File: config.mk
export PLATFORM = ihp-sg13g2
export DESIGN_NAME = avl_pkt_arbiter
export DESIGN_NICKNAME = d
export VERILOG_FILES = /design/src/rtl/avl_arb_pkg.sv /design/src/rtl/avl_pkt_arbiter_rr_pick.sv /design/src/rtl/avl_pkt_arbiter.sv
export SDC_FILE = /design/constraint.sdc
export NUM_CORES = 1
export LEC_CHECK = 0
export ABC_AREA = 0
export BUFFER_PORTS_ARGS = -buffer_cell sg13g2_buf_2
export CAP_MARGIN = 20
export CORE_AREA = 25 25 545 548
export DETAILED_ROUTE_END_ITERATION = 7
export DIE_AREA = 0 0 570 573
export GPL_TIMING_DRIVEN = 1
export PLACE_DENSITY_LB_ADDON = 0.08
export SYNTH_ARGS = -nofsm -noshare
export SYNTH_HDL_FRONTEND = slang
export SYNTH_HIERARCHICAL = 1
export SYNTH_SLANG_ARGS = --single-unit
File: constraint.sdc
create_clock -name clk -period 1.35 [get_ports clk]
set_clock_uncertainty 0.2 [all_clocks]
set_input_delay 0.27 -clock clk [delete_from_list [all_inputs] [get_ports clk]]
set_output_delay 0.27 -clock clk [all_outputs]
set_load 0.03 [all_outputs]
File: src/rtl/avl_arb_pkg.sv
// Shared types and constants for the Avalon-ST packet arbiter.
package avl_arb_pkg;

    // Arbiter FSM: IDLE arbitrates between sop-valid requesters, BUSY owns the port.
    typedef enum logic {
        IDLE = 1'b0,
        BUSY = 1'b1
    } arb_state_e;

    // Largest supported requester count.
    localparam int MAX_REQ = 4;

    // Width of the optional statistics counters.
    localparam int CNT_W = 16;

endpackage

File: src/rtl/avl_pkt_arbiter_rr_pick.sv
// rr_pick: combinational round-robin picker. Returns the first request at or
// after ptr_i (wrapping) as a one-hot grant plus its index, and whether any
// request is present.
module rr_pick
    import avl_arb_pkg::*;
#(
    parameter int N  = 2,
    parameter int IW = 1
) (
    input  logic [N-1:0]  req_i,
    input  logic [IW-1:0] ptr_i,
    output logic [N-1:0]  gnt_o,
    output logic [IW-1:0] idx_o,
    output logic          any_o
);

    logic [2*N-1:0] dbl;
    logic [N-1:0]   rot;
    logic [IW:0]    sum;

    // Rotate requests so that bit 0 is the pointer position, then take the lowest set bit.
    always_comb begin
        // NOTE: every comb output gets a default first so no path leaves it unassigned (no latch).
        dbl   = {req_i, req_i} >> ptr_i;
        rot   = dbl[N-1:0];
        sum   = '0;
        idx_o = '0;
        gnt_o = '0;
        any_o = |req_i;
        for (int i = N - 1; i >= 0; i--) begin
            if (rot[i]) begin
                sum = {1'b0, ptr_i} + (IW + 1)'(i);
                if (sum >= (IW + 1)'(N)) begin
                    sum = sum - (IW + 1)'(N);
                end
                idx_o = sum[IW-1:0];
            end
        end
        if (any_o) begin
            gnt_o[idx_o] = 1'b1;
        end
    end

endmodule

File: src/rtl/avl_pkt_arbiter.sv
// avl_pkt_arbiter: packet-atomic round-robin arbiter sharing one Avalon-ST
// port between NUM_REQ requesters. A grant is held from sop to eop and
// waitrequest is forwarded only to the granted requester.
// Optional statistics counters are enabled with `define AVL_ARB_STATS_EN.
module avl_pkt_arbiter
    import avl_arb_pkg::*;
#(
    parameter  int NUM_REQ   = 2,
    parameter  int WIDTH_PKT = 546,
    localparam int IDX_W     = $clog2(NUM_REQ)
) (
    input  logic                         clk,
    input  logic                         rst,
    input  logic [NUM_REQ*WIDTH_PKT-1:0] req_data,
    input  logic [NUM_REQ-1:0]           req_valid,
    input  logic [NUM_REQ-1:0]           req_sop,
    input  logic [NUM_REQ-1:0]           req_eop,
    output logic [NUM_REQ-1:0]           req_ready,
    output logic [WIDTH_PKT-1:0]         avl_data,
    output logic                         avl_valid,
    output logic                         avl_sop,
    output logic                         avl_eop,
    input  logic                         avl_waitrequest,
`ifdef AVL_ARB_STATS_EN
    output logic [NUM_REQ*CNT_W-1:0]     pkt_cnt,
    output logic [CNT_W-1:0]             drop_cnt,
`endif
    output logic [IDX_W-1:0]             grant_id
);

    arb_state_e         state_q;
    logic [IDX_W-1:0]   grant_id_q;
    logic [NUM_REQ-1:0] grant_oh_q;
    logic [IDX_W-1:0]   rr_ptr_q;
    logic [IDX_W-1:0]   rr_ptr_d;

    logic [NUM_REQ-1:0] cand;
    logic [NUM_REQ-1:0] pick_gnt;
    logic [IDX_W-1:0]   pick_idx;
    logic               pick_any;
    logic               xfer_eop;

    assign cand     = req_valid & req_sop;
    assign grant_id = grant_id_q;
    assign xfer_eop = (state_q == BUSY) & avl_valid & avl_eop & ~avl_waitrequest;
    assign rr_ptr_d = (grant_id_q == IDX_W'(NUM_REQ - 1)) ? '0 : grant_id_q + IDX_W'(1);

    rr_pick #(
        .N  (NUM_REQ),
        .IW (IDX_W)
    ) u_rr_pick (
        .req_i (cand),
        .ptr_i (rr_ptr_q),
        .gnt_o (pick_gnt),
        .idx_o (pick_idx),
        .any_o (pick_any)
    );

    // Port mux: in BUSY pass the granted requester through with zero latency; in IDLE drain stray non-sop words.
    always_comb begin
        avl_data  = '0;
        avl_valid = 1'b0;
        avl_sop   = 1'b0;
        avl_eop   = 1'b0;
        req_ready = '0;
        if (!rst) begin
            if (state_q == BUSY) begin
                for (int i = 0; i < NUM_REQ; i++) begin
                    if (grant_oh_q[i]) begin
                        avl_data  = req_data[i*WIDTH_PKT +: WIDTH_PKT];
                        avl_valid = req_valid[i];
                        avl_sop   = req_sop[i];
                        avl_eop   = req_eop[i];
                    end
                end
                req_ready = grant_oh_q & {NUM_REQ{~avl_waitrequest}};
            end else begin
                req_ready = req_valid & ~req_sop;
            end
        end
    end

    // Arbitration FSM: grant on sop in IDLE, release and advance the pointer on the eop transfer.
    always_ff @(posedge clk) begin
        // NOTE: registered state uses non-blocking assignments so all flops update from the same pre-edge values.
        if (rst) begin
            state_q    <= IDLE;
            grant_id_q <= '0;
            grant_oh_q <= '0;
            rr_ptr_q   <= '0;
        end else begin
            case (state_q)
                IDLE: begin
                    if (pick_any) begin
                        grant_id_q <= pick_idx;
                        grant_oh_q <= pick_gnt;
                        state_q    <= BUSY;
                    end
                end
                BUSY: begin
                    if (xfer_eop) begin
                        rr_ptr_q <= rr_ptr_d;
                        state_q  <= IDLE;
                    end
                end
                default: state_q <= IDLE;
            endcase
        end
    end

`ifdef AVL_ARB_STATS_EN
    logic [NUM_REQ-1:0][CNT_W-1:0] pkt_cnt_q;
    logic [CNT_W-1:0]              drop_cnt_q;
    logic [CNT_W-1:0]              drop_cnt_d;
    logic [CNT_W:0]                drop_sum;
    logic [NUM_REQ-1:0]            drop_vec;

    assign pkt_cnt  = pkt_cnt_q;
    assign drop_cnt = drop_cnt_q;
    assign drop_vec = (state_q == IDLE) ? req_ready : '0;

    // Saturating add of every word dropped this cycle.
    always_comb begin
        drop_sum = {1'b0, drop_cnt_q};
        for (int i = 0; i < NUM_REQ; i++) begin
            if (drop_vec[i]) begin
                drop_sum = drop_sum + (CNT_W + 1)'(1);
            end
        end
        drop_cnt_d = drop_sum[CNT_W] ? '1 : drop_sum[CNT_W-1:0];
    end

    // Per-requester packet counters (wrapping) and the shared drop counter.
    always_ff @(posedge clk) begin
        if (rst) begin
            pkt_cnt_q  <= '0;
            drop_cnt_q <= '0;
        end else begin
            drop_cnt_q <= drop_cnt_d;
            for (int i = 0; i < NUM_REQ; i++) begin
                if (xfer_eop && grant_oh_q[i]) begin
                    pkt_cnt_q[i] <= pkt_cnt_q[i] + CNT_W'(1);
                end
            end
        end
    end
`endif

endmodule

==> results of run 1 <==
-- layout make-up --
class / count / area [µm²] / share of cell area, %
Tie cell: 5 / 36.3 / 0.0896
Clock buffer: 3 / 136 / 0.336
Inverter: 4 / 27.2 / 0.0672
Multi-Input combinational cell: 1133 / 11100 / 27.3
Timing Repair Buffer: 2119 / 29000 / 71.5
Sequential cell: 5 / 247 / 0.609
Clock inverter: 1 / 5.44 / 0.0134
Antenna cell: 4 / 21.8 / 0.0537
-- how the worst max path moves through the flow --
stage / endpoint / slack (ps) / depth (start not counted) / from
after floorplan: avl_data[535] / -50 / 6 / rst
after global placement: avl_data[424] / -480 / 7 / rst
after detailed placement: avl_data[426] / -610 / 8 / grant_oh_q[1]
after CTS: avl_data[145] / -470 / 7 / grant_oh_q[0]
after global routing: avl_data[470] / -510 / 9 / grant_oh_q[0]
final: avl_data[509] / -380 / 10 / grant_oh_q[0]
-- state kept, by name (all words and copies together), names as in the netlist --
signal      flops
grant_id        1
rr_ptr_q        1
state_q         1
grant_oh_q      2
-- critical path, delay by kind of cell, from the launching register on --
kind / cells / cell delay, ps
compound gates: 1 / 80
simple gates: 2 / 270
flops: 1 / 170
buf+inv: 7 / 610
-- power by group --
part           total, mW  switching (mW)  internal, mW
Combinational       3.57            1.55          2.02
Clock              0.417          0.0786         0.325
Sequential         0.211         0.00248         0.208
Total               4.20            1.64          2.55
-- kinds of logic (layout without fill, tap and decap cells) --
family	count (synthesis)	count (layout)	synth area share [%]
AO/OA/AOI/OAI	556	556	40.1
multiplexers	1	1	0.121
buffers and inverters	191	2127	30.0
other	1	9	0.0483
flip-flops	5	5	1.63
AND/OR/NAND/NOR	576	576	28.2
-- layer usage --
metal   vias to the layer above  track usage [%]  wire, µm
Metal4                       48            0.209      4270
Metal1                     8837                -         -
Metal2                     9315             19.6    117000
Metal5                        -           0.0645       754
Metal3                      437             14.1    104000
-- cells in the final DEF (no fill, tap or decap), types with 2 or more instances in the layout --
| master | netlist | layout |
|---|---|---|
| nand2b_1 | 6 | 5 |
| tiehi | 1 | 5 |
| nor2b_1 | 2 | 2 |
| a22oi_1 | 548 | 548 |
| dfrbpq_1 | 5 | 4 |
| buf_4 | 76 | 234 |
| nor2b_2 | 2 | 2 |
| buf_16 | 55 | 122 |
| buf_2 | 27 | 1336 |
| nor3_1 | 2 | 2 |
| antennanp | 0 | 4 |
| nand3_1 | 3 | 3 |
| nor2_2 | 0 | 212 |
| inv_1 | 4 | 4 |
| buf_8 | 26 | 302 |
| buf_1 | 3 | 128 |
| a21oi_1 | 8 | 7 |
| and2_1 | 3 | 3 |
| nor2_1 | 551 | 339 |
| nand2_1 | 4 | 3 |
-- through the flow --
step	utilization (%)	hold WS (ps)
3_5_place_dp	11.6	139
2_1_floorplan	-	108
3_3_place_gp	11.5	132
4_1_cts	12.4	145
6_report	15.1	144
5_1_grt	15.1	162
-- repair_timing --
| item | CTS | global route |
|---|---|---|
| setup buffers | 16 | 65 |
| gates resized for setup | 283 | 821 |
| pin swaps | 41 | 318 |
| endpoints found under the setup margin | 553 | 553 |
==> impl_metrics.ini, run 1 <==
[final_layout]
layout.nets = 4372
syn_to_final_growth_pct = 169
finalNonFillerCells = 3274
drive_gt1_share_pct = 67.7
num-fill-cells = 20434
final_area_mm2 = 0.0405

[power]
max-vdd-ir-drop_mv = 2.02
power_density_mw_per_mm2 = 104
finalPower_mw = 4.20
leakagePower_nw = 14600

[sta]
worst_pin_slew_ps = 213
fin_crit_ps = 1730
setup_ws_ps = -381
fin_setup_tns_ps = -148230
finalCritPeriodShare_pct = 128
rsz0062_at_grt = yes
setup_violations = 553
clock.fmax_mhz = 578
report.final.slew_viol_count = 0
relSlewSlack_pct = 91.5
drv_fanout = 0
hold_violations = 0

[logic_synthesis]
ys_top_cells_by_area = a22oi_1 (40%), nor2_1 (27%), buf_16 (17%), buf_4 (7.3%), buf_8 (4.1%)
ys_area_mm2 = 0.0150
postSynthAreaPerCell_um2 = 11.3
synthCells = 1330
yosys-top-cells-count = nor2_1 (551), a22oi_1 (548), buf_4 (76)
synth_flop_cell = dfrbpq_1
yosysSeqAreaShare_pct = 1.63
synth_top_area_share_pct = 39.6
yosys.area.top_type = a22oi_1
ys_types = 22
yosys_warnings = 4
synth_area_mm2 = 0.0150
yosysMostFrequentCell = nor2_1
yosys_register_bits = 5

[place]
io_buffers = 1652
dp_slack_ps = -610
place_inst = 3205
routabilityCongestion = 0.682
postPlaceCellArea_mm2 = 0.0311
dp_hpwl_um = 212000

[min_path]
min_path_cells = 2
hold_class = reg -> reg
min-delay-start = grant_id
worst_hold_path.endpoint = grant_id

[die]
core_region_area_mm2 = 0.269
die_area_mm2 = 0.327
row_count = 137
num_io_pins = 1653
tapCellCount = 0
fp.dieW_um = 570
start_util_pct = 5.59
die_h_um = 573

[setup_path]
crit_top_cell = buf_8
end_kind = primary output
r2r_end = rr_ptr_q
crit-reg2reg-launch = grant_oh_q[1]
worst_path_max_delay_cell = dfrbpq_1
crit_path_start_kind = register
arrival_ps = 1260
r2r_setup_slack_ps = -70
max_stage_delay_ps = 170
crit_chain = nor2b_2, buf_8, buf_1, buf_8, buf_16, buf_16, buf_8, a22oi_1, nor2_2, buf_8
crit_required_ps = 880
cp_max_fo = 8
path_class = reg -> out
r2r_cells = 10

[clocking]
cts.clk_slew.worst_paths_ps = 20
postCtsHoldBufs = 0
htreeDepth = 1
clockRootBuffer = buf_16
cts_inserted_buffers = 3
cts_tree = done
clock_latency_ps = 120
cts_max_path_buffers = 2
numClockSinks = 5

[grt]
grt_pass1_wl_um = 271000
grt_max_degree = 9
grtUsageTotal_pct = 8.38
grt.overflow.total = 0
grt_pass1_vias = 20062
antenna_found_initial = 29

[flow_run]
max-cap-violations = 0

[route]
firstDrtPassIters = 4
via_per_inst = 5.69
drc = 0
ant_nets = 0
drtIter0Drc = 1180
drt-total-wl_um = 226000
wl_per_cell_um = 68.9
num_vias = 18637

[status]
status = complete, but fails checks
failed_checks = negative setup slack
Note: power is estimated with default switching activity, not from simulation.
==> run 2: changes to the inputs <==
CORE_AREA = 25 25 537 540   (was 25 25 545 548)
CTS_CLUSTER_SIZE = 6   (was not set)
DIE_AREA = 0 0 562 565   (was 0 0 570 573)
clock period = 2.05 ns   (was 1.35 ns; I/O delays follow)
==> impl_metrics.ini, run 2 (same netlist as run 1, synthesis figures left out) <==
[status]
status = complete, no violations

[final_layout]
mostFrequentLayoutCells = buf_2 (1,695), a22oi_1 (548), nor2_1 (522), buf_1 (165), buf_4 (96)
layout.nets = 4249
layout_commonest_cell = buf_2
num-fill-cells = 20508
syn_to_final_growth_pct = 98.4
drive_gt1_share_pct = 59.3
largest_reg_flops = 2
regMostFlops = grant_oh_q
fin_util_pct = 11.4

[sta]
rsz0062_at_grt = yes
fin_crit_ps = 1960
setup_violations = 0
clock.fmax_mhz = 510
worst_pin_slew_ps = 343
drv_fanout = 0
finalCritPeriodShare_pct = 95.7
fin_setup_tns_ps = 0
report.final.slew_viol_count = 0
hold_violations = 0
relSlewSlack_pct = 86.3

[grt]
grt_pass1_vias = 19506
grt.overflow.total = 0
grtUsageTotal_pct = 8.85
antenna_found_initial = 42
grt_max_degree = 9
grt_pass1_wl_um = 275000

[route]
via_per_inst = 5.89
wl_metal4_um = 4660
drc = 0
firstDrtPassIters = 5
wl_metal3_um = 110000
wl_per_cell_um = 73.4
drt-total-wl_um = 231000
num_vias = 18573
wl_metal2_um = 115000
ant_nets = 0
drtIter0Drc = 1181

[die]
num_io_pins = 1653
tapCellCount = 0
row_count = 135
start_util_pct = 5.77
die_area_mm2 = 0.318
fp.dieW_um = 562
die_h_um = 565
core_region_area_mm2 = 0.261

[clocking]
cts_tree = done
cts.clk_slew.worst_paths_ps = 20
clock_latency_ps = 120
cts_max_path_buffers = 2
postCtsHoldBufs = 0
numClockSinks = 5
clockRootBuffer = buf_16
cts_inserted_buffers = 3
htreeDepth = 1

[setup_path]
path_class = in -> out
max_stage_delay_ps = 160
arrival_ps = 1350
cp_max_fo = 8
end_kind = primary output
crit_path_start_kind = input port
worst_path_max_delay_cell = buf_2
crit_required_ps = 1440
crit_chain = buf_2, nand2b_1, buf_4, buf_8, buf_2, buf_4, buf_4, nor2_1, buf_2

[min_path]
hold_class = reg -> reg

[place]
dp_hpwl_um = 219000
routabilityCongestion = 0.676
io_buffers = 1652

[power]
max-vdd-ir-drop_mv = 1.77
leakagePower_nw = 14500
finalPower_mw = 2.24
power_density_mw_per_mm2 = 75.0

[flow_run]
max-cap-violations = 0
[run 2: layer usage]
metal | global-route usage, % | vias to the layer above | part of all wire, %
Metal5 | 0.0874 | - | 0.57
Metal1 | - | 8572 | -
Metal3 | 15.5 | 473 | 48
Metal2 | 20.0 | 9430 | 50
Metal4 | 0.226 | 98 | 2.0
[run 2: what timing repair did]
action / in CTS / in global routing
endpoints found under the setup margin: 89 / 176
setup buffers: 2 / 0
resized for setup: 5 / 104
pin swaps: 1 / 7
[run 2: final timing paths]
| check | startpoint | end | slack (ps) | cells past startpoint |
|---|---|---|---|---|
| setup / recovery | rst | avl_data[112] | 90 | 9 |
| hold / removal | grant_id | grant_id | 130 | 2 |
| hold reg to reg | grant_id | grant_id | 130 | 2 |
| setup reg to reg | grant_oh_q[1] | rr_ptr_q | 640 | 7 |
[run 2: metrics by stage]
stage	hold slack [ps]	setup slack, ps	cell area, µm²	cells
detailed placement	128	-44.0	29200	3141
finish	131	88.7	29800	3152
global route	154	-55.7	29800	3152
floorplan	108	373	15100	1334
CTS	135	0.454	29400	3147
global placement	126	-54.0	29200	3141
[run 2: power breakdown]
part           switching [mW]  internal, mW
sequential            0.00283         0.137
combinational           0.944         0.878
clock                  0.0477         0.214
[run 2: final cells by class]
type                       count  area [µm²]  share of cell area [%]
antenna                        5        27.2                  0.0912
clock buffer                   3         136                   0.456
sequential                     5         247                   0.827
inverter                       4        21.8                  0.0730
multi-input combinational   1133       10400                    34.8
clock inverter                 1        5.44                  0.0182
tie                            5        36.3                   0.122
timing repair buffer        1996       19000                    63.6
[run 2: worst max-delay path: cells and delay by family]
| kind | cells | cell delay [ps] |
|---|---|---|
| buffers and inverters | 7 | 760 |
| AND/OR/NAND/NOR | 2 | 180 |
